## src/rtl/qspi_slave_ram.sv

```systemverilog
// rtl/qspi_slave_ram.sv - QSPI slave front end to a shared byte RAM
// Oversamples sclk/cs_n/io_in in the clk domain; writes (0x38) and reads (0xEB) the RAM.
module qspi_slave_ram #(
  parameter int addr_width = 8
) (
  input  logic                  clk,
  input  logic                  rst,
  input  logic                  sclk,
  input  logic                  cs_n,
  input  logic [3:0]            io_in,
  output logic [3:0]            io_out,
  output logic                  io_oe,
  output logic [addr_width-1:0] addr,
  input  logic [7:0]            data_in,
  output logic [7:0]            data_out,
  output logic                  wen,
  output logic                  busy
);

  typedef enum logic [2:0] {IDLE, CMD, ADDR, DUMMY, WDATA, RDATA, IGNORE} state_t;

  state_t      state;
  logic [2:0]  sclk_sync;
  logic [2:0]  cs_sync;
  logic [3:0]  io_m;
  logic [3:0]  io_s;
  logic        nib;
  logic [3:0]  hi;
  logic        is_read;
  logic [7:0]  tx;
  logic [1:0]  fetch;
  logic        inc_addr;
  logic        out_nib;

  logic       rise_ev;
  logic       fall_ev;
  logic       cs_fall;
  logic       byte_done;
  logic [7:0] full_byte;

  // Index 2 is the delayed copy used only for edge detection.
  assign rise_ev   = sclk_sync[1] & ~sclk_sync[2];
  assign fall_ev   = ~sclk_sync[1] & sclk_sync[2];
  assign cs_fall   = ~cs_sync[1] & cs_sync[2];
  assign byte_done = rise_ev & nib;
  assign full_byte = {hi, io_s};

  // cs_n sync resets low so a host already selected at reset release never looks like a fresh fall.
  always_ff @(posedge clk or posedge rst) begin
    if (rst) begin
      state     <= IDLE;
      sclk_sync <= '0;
      cs_sync   <= '0;
      io_m      <= '0;
      io_s      <= '0;
      nib       <= 1'b0;
      hi        <= '0;
      is_read   <= 1'b0;
      tx        <= '0;
      fetch     <= '0;
      inc_addr  <= 1'b0;
      out_nib   <= 1'b0;
      io_out    <= '0;
      io_oe     <= 1'b0;
      addr      <= '0;
      data_out  <= '0;
      wen       <= 1'b0;
      busy      <= 1'b0;
    end else begin
      sclk_sync <= {sclk_sync[1:0], sclk};
      cs_sync   <= {cs_sync[1:0], cs_n};
      io_m      <= io_in;
      io_s      <= io_m;
      wen       <= 1'b0;
      inc_addr  <= 1'b0;
      if (inc_addr)
        addr <= addr + 1'b1;
      // RAM read data is valid one clk after addr, so capture two clks after addr is set.
      fetch <= {fetch[0], 1'b0};
      if (fetch[1])
        tx <= data_in;

      if (cs_sync[1]) begin
        state <= IDLE;
        io_oe <= 1'b0;
        busy  <= 1'b0;
        nib   <= 1'b0;
      end else if (cs_fall) begin
        state   <= CMD;
        busy    <= 1'b1;
        nib     <= 1'b0;
        hi      <= '0;
        tx      <= '0;
        out_nib <= 1'b0;
      end else begin
        if (rise_ev && (state inside {CMD, ADDR, DUMMY, WDATA})) begin
          if (!nib)
            hi <= io_s;
          nib <= ~nib;
        end
        case (state)
          CMD: if (byte_done) begin
            if (full_byte == 8'h38) begin
              state   <= ADDR;
              is_read <= 1'b0;
            end else if (full_byte == 8'hEB) begin
              state   <= ADDR;
              is_read <= 1'b1;
            end else begin
              state <= IGNORE;
            end
          end
          ADDR: if (byte_done) begin
            addr <= full_byte;
            if (is_read) begin
              fetch <= 2'b01;
              state <= DUMMY;
            end else begin
              state <= WDATA;
            end
          end
          DUMMY: if (byte_done)
            state <= RDATA;
          WDATA: if (byte_done) begin
            data_out <= full_byte;
            wen      <= 1'b1;
            inc_addr <= 1'b1;
          end
          RDATA: if (fall_ev) begin
            io_oe   <= 1'b1;
            out_nib <= ~out_nib;
            if (!out_nib) begin
              io_out <= tx[7:4];
            end else begin
              io_out <= tx[3:0];
              addr   <= addr + 1'b1;
              fetch  <= 2'b01;
            end
          end
          default: ;
        endcase
      end
    end
  end

endmodule

```

## config.mk

```make
export PLATFORM = ihp-sg13g2
export DESIGN_NAME = qspi_slave_ram
export DESIGN_NICKNAME = d
export VERILOG_FILES = /design/src/rtl/qspi_slave_ram.sv
export SDC_FILE = /design/constraint.sdc
export NUM_CORES = 1
export LEC_CHECK = 0
export ABC_AREA = 1
export BUFFER_PORTS_ARGS = -buffer_cell sg13g2_buf_1
export CORE_ASPECT_RATIO = 1.2
export CORE_MARGIN = 20
export CORE_UTILIZATION = 57
export DETAILED_ROUTE_END_ITERATION = 8
export PLACE_DENSITY = 0.88
export RECOVER_POWER = 100
export SLEW_MARGIN = 30
export SYNTH_ARGS = -nofsm -noshare
export SYNTH_HDL_FRONTEND = slang
export SYNTH_SLANG_ARGS = --single-unit
```

## constraint.sdc

```tcl
create_clock -name clk -period 2.6 [get_ports clk]
set_input_delay 0.65 -clock clk [delete_from_list [all_inputs] [get_ports clk]]
set_output_delay 0.65 -clock clk [all_outputs]
set_load 0.01 [all_outputs]
```

==> results of run 1 <==
-- area by class of cell --
class	count	area share
Clock buffer	17	0.0718
Clock inverter	7	0.00698
Inverter	40	0.0402
Multi-Input combinational cell	177	0.300
Sequential cell	57	0.512
Timing Repair Buffer	52	0.0692
-- critical path, cell delays in order, from the launching register on --
cell      delay [ns]
dfrbpq_1        0.23
inv_1           0.09
nor3_1          0.21
nand3_1         0.22
nor2_1          0.34
nor2b_1         0.19
a21oi_1         0.06
nand2_2         0.05
nand2_1         0.06
nand2_2         0.04
-- logic make-up after synthesis --
family,after synthesis,share of synthesized area
xor gates and xnor gates,6,0.0184
AOI/OAI and AO/OA,67,0.136
buffers and inverters,44,0.0579
muxes,6,0.0230
and+or+nand+nor,98,0.175
DFF,57,0.590
-- synthesized netlist by cell type --
| cell type | instances | share of area |
|---|---|---|
| nor2_2 | 4 | 0.0092 |
| inv_1 | 37 | 0.043 |
| inv_2 | 2 | 0.0031 |
| a22oi_1 | 4 | 0.0092 |
| nor4_1 | 1 | 0.0023 |
| buf_1 | 2 | 0.0031 |
| nand2_2 | 5 | 0.011 |
| nor3_1 | 4 | 0.0077 |
| xor2_1 | 4 | 0.012 |
| nor2_1 | 23 | 0.035 |
| inv_4 | 1 | 0.0023 |
| a221oi_1 | 4 | 0.012 |
| nand4_1 | 3 | 0.0069 |
| a21o_1 | 2 | 0.0054 |
| xnor2_1 | 2 | 0.0061 |
| dfrbpq_1 | 57 | 0.59 |
| buf_2 | 1 | 0.0019 |
| a21oi_1 | 25 | 0.048 |
| nor2b_1 | 2 | 0.0038 |
| o21ai_1 | 32 | 0.061 |
| nand3_1 | 11 | 0.021 |
| mux2_1 | 6 | 0.023 |
| nand2_1 | 35 | 0.054 |
| buf_8 | 1 | 0.0050 |
| nand2b_1 | 7 | 0.013 |
| nor3_2 | 3 | 0.010 |
-- layer usage --
layer,track usage,wire (um),up-vias
Metal3,0.0920,3100,55
Metal2,0.194,4700,927
Metal1,-,-,1110
Metal4,0.00331,239,2
Metal5,0,14,-
-- power by group through the flow --
stage               clock [uW]  combinational (uW)  sequential, uW
finish                     726                65.1            1230
floorplan                    0                40.0            1240
global route               781                73.0            1240
detailed placement           0                66.2            1250
CTS                        738                67.0            1240
global placement             0                63.7            1240
-- path summary, 6_finish.rpt --
path	start	endpoint	slack [ns]	depth (start not counted)
max	state[0]	addr[6]	0.98	9
min	sclk_sync[0]	sclk_sync[1]	0.19	0
max reg2reg	state[0]	addr[6]	0.98	9
min reg2reg	sclk_sync[0]	sclk_sync[1]	0.19	0
max in group asynchronous	rst	addr[1]	1.44	4
min in group asynchronous	rst	sclk_sync[1]	0.63	2
-- stage by stage --
stage / utilization / power (uW) / cells
floorplan: - / 1280 / 278
global placement: 0.646 / 1310 / 326
detailed placement: 0.646 / 1310 / 326
CTS: 0.701 / 2040 / 350
global route: 0.695 / 2090 / 350
finish: 0.695 / 2030 / 350
-- sequential cells by signal, summed over array words and instances, names as in the netlist, 4 cells and up --
name and cells:
tx 8, hi 4, io_s 4, data_out 8, io_m 4, addr 8
io_out 4
==> metrics.csv, run 1 <==
metric;value;unit
Routed Antenna Nets;0;
DR WL/cell;23.0;um
area of the multi-input gates;1640;um2
fill count;355;
dpl cell area;5070;um2
CTS root buf;buf_4;
Max Cap Viol;0;
Pre-antenna DRT Iters;4;
critical path class;flip-flop to flip-flop;
initial antenna violation count;0;
CTS tree;done;
GPL Wtd Cong;0.502;
Starting DRT DRC Count;139;
vias;2094;
register area share after synthesis;0.590;
nets@finish;361;
Net Sw Frac;0.155;
post-synthesis sequential element count;57;
CORE AREA;7850;um2
CTS Hold Buffers Added;0;
sequential share of power;0.609;
GRT Util Overall;0.0688;
YS warnings;1;
max-fanout violation count;1;
Worst Path Required;2.81;ns
syn avg cell area;17.0;um2
post-CTS sizing;0;
CTS max path bufs;2;
min cycle time layout;1.62;ns
CTS Sinks;57;
register area;2790;um2
Syn-to-layout area delta;15.2;%
Die W;123;um
final instance area;5460;um2
Crit Path Max Fanout;8;
Clock Skew;0.00618;ns
final worst setup slack;0.984;ns
commonest non-fill, non-tap cell in the layout;dfrbpq_1;
RSZ-0062 raised after global routing;false;
Post-Synthesis Cells;278;
Slew Limit Fails;0;
post-CTS setup buffer count;0;
GRT overflow;0;
largest net degree at the start of global routing;17;
final hold viol count;0;
Hold Worst Slack;0.192;ns
peak supply drop;4.15;mV
switching power;314;uW
Final Cycle Share;0.622;
Total Wirelength;8.05;mm
first-pass GRT wire length;13.2;mm
Remaining DRCs;0;
worst rel slew slack;0.801;
element type at the critical path end;flip-flop;
Netlist Area Pre-Place;4740;um2
clock latency on the worst-skew pair;0.33;ns
IO buf count;38;
critical path arrival;1.83;ns
Synth Net Count;294;
setup_tns;0;ns
clock share of power;0.358;
# Taps;0;
Comb power frac;0.032;
Fmax;619;MHz
LEAKAGE;0.182;uW
number of diodes;0;
Setup-failing EPs final;0;
status;finished, violations left;
Die Ht;140;um
Slew @ Worst Pin;0.500;ns
Internal;1710;uW
Setup crit start kind;flip-flop;
H-tree Lvls;4;
most frequent cells in the layout;dfrbpq_1, buf_1, inv_1;
DP HPWL;6.20;mm
Via-to-Cell Ratio;5.98;
share of cells above drive strength 1;0.0657;
die area;17200;um2
Post-Place Worst Slack;1.10;ns
Starting Density;0.603;
clk slew on worst S/H paths;0.03;ns
Worst Hold Class;flip-flop to flip-flop;
failing checks;max-fanout violations;
vias in the first global route;2114;
number of distinct library cells after synthesis;26;
I/O pins;39;
Cell Pwr Density;371;nW/um2
Rows;25;
CTS Buf Count;17;
Note: power is estimated with default switching activity, not from simulation.
==> run 2, diff against run 1 <==
CORE_UTILIZATION = 56   (was 57)
PLACE_DENSITY = 0.87   (was 0.88)
clock period = 1.7 ns   (was 2.6 ns; I/O delays follow)
==> run 2 against run 1 <==
  * Critical path type unchanged
  * Clock skew is 0.0035 ns lower
  * Total power rose by 53%
  * The run still ends with max-fanout violations unresolved
  * Via count is 3.8% higher
  * Largest power group unchanged
  * Clock-buffer cell count stayed put
  * Highest routed layer unchanged
  * Final cell count up 1.1%
==> metrics.csv, run 2 (synthesis results as in run 1) <==
metric;value;unit;change
GPL Wtd Cong;0.492;;was 0.502
LEAKAGE;0.182;uW;about the same
Setup crit start kind;flip-flop;;unchanged
Comb power frac;0.033;;was 0.032
Worst path depth;9;;unchanged
Clock Skew;0.00268;ns;was 0.00618 ns
GRT overflow;0;;unchanged
Slew Limit Fails;0;;unchanged
CTS Buf Count;17;;unchanged
Total Wirelength;8.30;mm;was 8.05 mm
Final Cycle Share;0.834;;was 0.622
final std cells w/o fill;354;;was 350
final worst setup slack;0.282;ns;was 0.984 ns
nets@finish;365;;was 361
fill count;365;;was 355
Starting Density;0.600;;was 0.603
Die Ht;141;um;was 140 um
crit-path cells;inv_4 -> nor3_1 -> nand3_1 -> nor2_1 -> nor2b_1 -> a21oi_1 -> nand2_2 -> nand2_1 -> nand2_2;;was inv_1 -> nor3_1 -> nand3_1 -> nor2_1 -> nor2b_1 -> a21oi_1 -> nand2_2 -> nand2_1 -> nand2_2
initial antenna violation count;0;;unchanged
Max Cap Viol;0;;unchanged
CTS max path bufs;2;;unchanged
first-pass GRT wire length;13.1;mm;was 13.2 mm
clock latency on the worst-skew pair;0.32;ns;was 0.33 ns
element type at the critical path end;flip-flop;;unchanged
switching power;474;uW;was 314 uW
H-tree Lvls;4;;unchanged
CORE AREA;7890;um2;was 7850 um2
Net Sw Frac;0.153;;was 0.155
share of cells above drive strength 1;0.0650;;was 0.0657
Worst Hold Class;input port to flip-flop;;was flip-flop to flip-flop
total placed cells including tap cells;330;;was 326
largest net degree at the start of global routing;17;;unchanged
final hold viol count;0;;unchanged
Rows;25;;unchanged
Post-Place Worst Slack;0.393;ns;was 1.10 ns
worst rel slew slack;0.803;;was 0.801
Critical-path top delay cell;nor2_1;;unchanged
Cell Pwr Density;564;nW/um2;was 371 nW/um2
failing checks;max-fanout violations;;unchanged
Syn-to-layout area delta;15.9;%;was 15.2%
min cycle time layout;1.42;ns;was 1.62 ns
Slew @ Worst Pin;0.495;ns;was 0.500 ns
critical path class;flip-flop to flip-flop;;unchanged
Fmax;705;MHz;was 619 MHz
CTS tree;done;;unchanged
IO buf count;38;;unchanged
I/O pins;39;;unchanged
most frequent cells in the layout;dfrbpq_1, buf_1, inv_1;;unchanged
setup_tns;0;ns;unchanged
number of diodes;0;;unchanged
worst hold stages;1;;was 0
number of buffers and inverters on the critical path;1;;unchanged
Reg2Reg Depth;9;;unchanged
Pre-antenna DRT Iters;4;;unchanged
critical path arrival;1.63;ns;was 1.83 ns
Worst Path Required;1.91;ns;was 2.81 ns
CTS Hold Buffers Added;0;;unchanged
# Taps;0;;unchanged
RSZ-0062 raised after global routing;false;;unchanged
vias in the first global route;2093;;was 2114
Starting DRT DRC Count;140;;was 139
Internal;2620;uW;was 1710 uW
Critical Path Max Stage Delay;0.30;ns;was 0.34 ns
Setup-failing EPs final;0;;unchanged
cell mode on critical path;nand2_2;;unchanged
DP HPWL;6.22;mm;was 6.20 mm
Design Power;3090;uW;was 2030 uW
die area;17400;um2;was 17200 um2
Routed Antenna Nets;0;;unchanged
status;finished, violations left;;unchanged
clk slew on worst S/H paths;0.03;ns;about the same
Remaining DRCs;0;;unchanged
cell family with most CP delay;simple AND/OR/NAND/NOR gates;;unchanged
R2R setup slack;0.28;ns;was 0.98 ns
Crit Path Max Fanout;8;;unchanged
DR WL/cell;23.5;um;was 23.0 um
Via-to-Cell Ratio;6.14;;was 5.98
biggest regs;addr (8), data_out (8), tx (8);;unchanged
post-CTS sizing;0;;unchanged
max-fanout violation count;1;;unchanged
clock share of power;0.356;;was 0.358
GRT Util Overall;0.0686;;was 0.0688
sequential share of power;0.611;;was 0.609
CTS Sinks;57;;unchanged
Die W;124;um;was 123 um
CTS root buf;buf_4;;unchanged
post-CTS setup buffer count;0;;unchanged
peak supply drop;5.68;mV;was 4.15 mV
vias;2173;;was 2094
commonest non-fill, non-tap cell in the layout;dfrbpq_1;;unchanged
run 2: cell count changes in the layout (fill, tap and decap cells not counted):
| cell | change |
|---|---|
| nor2_1 | +1 |
| nor2_2 | -1 |
| inv_1 | -1 |
| inv_4 | +1 |
| buf_1 | +4 |
run 2: layout make-up:
cell class,instances,area (um2),area share
timing repair buffer,56,406,0.0741
inverter,40,225,0.0410
sequential,57,2790,0.509
multi-input combinational,177,1630,0.298
clock buffer,17,392,0.0714
clock inverter,7,38.1,0.00694
run 2: final timing paths:
| check | start | endpoint |
|---|---|---|
| worst max-delay path | state[0] | addr[6] |
| max in group asynchronous | rst | nib |
| min in group asynchronous | rst | data_out[7] |
| worst max register to register | state[0] | addr[6] |
| worst min-delay path | io_in[3] | io_m[3] |
| worst min register to register | io_m[1] | io_s[1] |
run 2: per-layer routing:
metal | vias to the layer above | wire length [um] | part of all wire | global-route usage
Metal1 | 1117 | - | - | -
Metal2 | 969 | 4690 | 0.56 | 0.198
Metal3 | 85 | 3150 | 0.38 | 0.0909
Metal4 | 2 | 464 | 0.056 | 0.000271
Metal5 | - | 3 | 0.00036 | 0
run 2: through the flow:
step           hold slack, ns  utilization  cell area (um2)
2_1_floorplan           0.184            -             4740
3_3_place_gp            0.184        0.646             5100
3_5_place_dp            0.184        0.646             5100
4_1_cts                 0.168        0.700             5530
5_1_grt                 0.150        0.695             5490
6_report                0.181        0.695             5490
run 2: power groups by stage:
stage          clock network, uW  registers, uW  logic, uW
6_report                    1100           1890        103
5_1_grt                     1190           1890        115
4_1_cts                     1120           1890        105
3_5_place_dp                   0           1910        103
3_3_place_gp                   0           1900        100
2_1_floorplan                  0           1900       61.2
==> run 3, diff against run 2 <==
clock period = 1.32 ns   (was 1.7 ns; I/O delays follow)
==> run 3 against run 2 <==
  * The flow still finishes with violations (max-fanout violations)
  * Via count about the same
  * Clock skew up 0.0018 ns
  * Critical path depth rose by 1
  * Sequential cell count did not move
  * First-iteration DRC count decreased by 5.7%
  * Non-clock buffer count grew 8
  * Final area rose by 2.0%
  * Sequential share of layout area shrank 0.96 points
  * Combinational power is 31% higher
  * Die area unchanged
  * Fmax is 14% higher
  * Total power up 29%
  * Critical path type unchanged
  * Largest cell class unchanged
  * Highest routed layer unchanged
==> metrics.csv, run 3 (synthesis results as in run 1) <==
metric;value;unit;change
status;finished, violations left;;unchanged
failing checks;max-fanout violations;;unchanged
CTS Buf Count;17;;unchanged
Worst Hold Class;input port to flip-flop;;unchanged
clk slew on worst S/H paths;0.03;ns;about the same
setup_tns;0;ns;unchanged
LEAKAGE;0.178;uW;was 0.182 uW
RSZ-0062 raised after global routing;false;;unchanged
GRT Util Overall;0.0702;;was 0.0686
vias in the first global route;2144;;was 2093
Internal;3370;uW;was 2620 uW
# Taps;0;;unchanged
WL Metal4;416;um;was 464 um
critical path arrival;1.45;ns;was 1.63 ns
DP HPWL;6.25;mm;was 6.22 mm
Reg2Reg Depth;10;;was 9
CTS max path bufs;2;;unchanged
total placed cells including tap cells;334;;was 330
Fmax;802;MHz;was 705 MHz
Die W;124;um;unchanged
H-tree Lvls;4;;unchanged
Total Wirelength;8.41;mm;was 8.30 mm
Setup crit end;addr[7];;was addr[6]
Die Ht;141;um;unchanged
sequential share of power;0.608;;was 0.611
Crit. Startpoint;state[1];;was state[0]
most frequent cells in the layout;buf_1, dfrbpq_1, inv_1;;was dfrbpq_1, buf_1, inv_1
final hold viol count;0;;unchanged
largest net degree at the start of global routing;17;;unchanged
Net Sw Frac;0.156;;was 0.153
element type at the critical path end;flip-flop;;unchanged
Rows;25;;unchanged
R2R Path Start;state[1];;was state[0]
Pre-antenna DRT Iters;4;;unchanged
critical path class;flip-flop to flip-flop;;unchanged
FF-to-FF End;addr[7];;was addr[6]
clock latency on the worst-skew pair;0.33;ns;was 0.32 ns
fill count;353;;was 365
Metal3 routed WL;3.08;mm;was 3.15 mm
CTS tree;done;;unchanged
Routed Antenna Nets;0;;unchanged
I/O pins;39;;unchanged
IO buf count;38;;unchanged
worst rel slew slack;0.895;;was 0.803
CTS Hold Buffers Added;0;;unchanged
Final Cycle Share;0.945;;was 0.834
Setup crit start kind;flip-flop;;unchanged
Slew @ Worst Pin;0.264;ns;was 0.495 ns
Remaining DRCs;0;;unchanged
min cycle time layout;1.25;ns;was 1.42 ns
vias;2175;;was 2173
commonest non-fill, non-tap cell in the layout;buf_1;;was dfrbpq_1
biggest regs;addr (8), data_out (8), tx (8);;unchanged
register area;2790;um2;about the same
Worst Path Required;1.53;ns;was 1.91 ns
DR WL/cell;23.2;um;was 23.5 um
Metal2 Routed Length;4.91;mm;was 4.69 mm
final std cells w/o fill;362;;was 354
Hold Path Origin;sclk;;was io_in[3]
Starting DRT DRC Count;132;;was 140
Design Power;4000;uW;was 3090 uW
GRT overflow;0;;unchanged
peak supply drop;4.79;mV;was 5.68 mV
Via-to-Cell Ratio;6.01;;was 6.14
CTS root buf;buf_4;;unchanged
fin util;0.709;;was 0.695
share of cells above drive strength 1;0.0912;;was 0.0650
first-pass GRT wire length;13.6;mm;was 13.1 mm
Cell Pwr Density;714;nW/um2;was 564 nW/um2
initial antenna violation count;0;;unchanged
R2R setup slack;0.07;ns;was 0.28 ns
Crit Path Max Fanout;6;;was 8
CTS Sinks;57;;unchanged
Slew Limit Fails;0;;unchanged
clock share of power;0.358;;was 0.356
number of diodes;0;;unchanged
Clock Skew;0.00450;ns;was 0.00268 ns
nets@finish;373;;was 365
Setup-failing EPs final;0;;unchanged
max-fanout violation count;1;;unchanged
Comb power frac;0.034;;was 0.033
GPL Wtd Cong;0.488;;was 0.492
Starting Density;0.600;;unchanged
die area;17400;um2;unchanged
Hold Worst Slack;0.0795;ns;was 0.181 ns
Syn-to-layout area delta;18.2;%;was 15.9%
switching power;623;uW;was 474 uW
Max Cap Viol;0;;unchanged
area of the multi-input gates;1670;um2;was 1630 um2
CORE AREA;7890;um2;unchanged
run 3: critical path, cell delays in order, from the launching register on:
cell and delay (ns):
dfrbpq_1 0.25, inv_1 0.05, nor2_1 0.06, inv_1 0.07
nor2_2 0.11, a22oi_1 0.14, inv_1 0.13, nand3_1 0.13
nand2_1 0.07, nand2_1 0.06, nand2_1 0.05
run 3: per-layer routing:
metal   up-vias  track usage  part of all wire
Metal1     1133            -                 -
Metal2      950        0.199              0.58
Metal3       90       0.0956              0.37
Metal4        2            0             0.049
Metal5        -            0           0.00071
run 3: layout make-up:
class,count,share of cell area
multi-input combinational,177,0.298
sequential,57,0.499
timing repair buffer,64,0.0859
inverter,40,0.0396
clock inverter,7,0.00681
clock buffer,17,0.0700
run 3: through the flow:
step / worst slack, ns / instance area [um2]
finish: 0.0727 / 5600
detailed placement: 0.0139 / 5160
global route: 0.000213 / 5600
global placement: 0.149 / 5160
floorplan: 0.167 / 4740
CTS: 0.0347 / 5620
run 3: worst min-delay path by stage:
stage | endpoint | cells after the start
after floorplan | cs_sync[1] | 0
after global placement | io_s[0] | 0
after detailed placement | sclk_sync[1] | 0
after CTS | io_m[2] | 1
after global routing | io_m[1] | 1
final | sclk_sync[0] | 1
run 3: what timing repair did:
item,in CTS,in global routing
setup buffers,1,3
setup endpoints to repair,1,3
gates resized for setup,0,2
pin swaps,1,3
run 3: power groups by stage:
stage	logic (uW)	registers, uW	clock network (uW)
after floorplan	78.9	2450	0
after global placement	134	2450	0
after detailed placement	138	2450	0
after CTS	142	2430	1440
after global routing	150	2440	1510
final	135	2430	1430
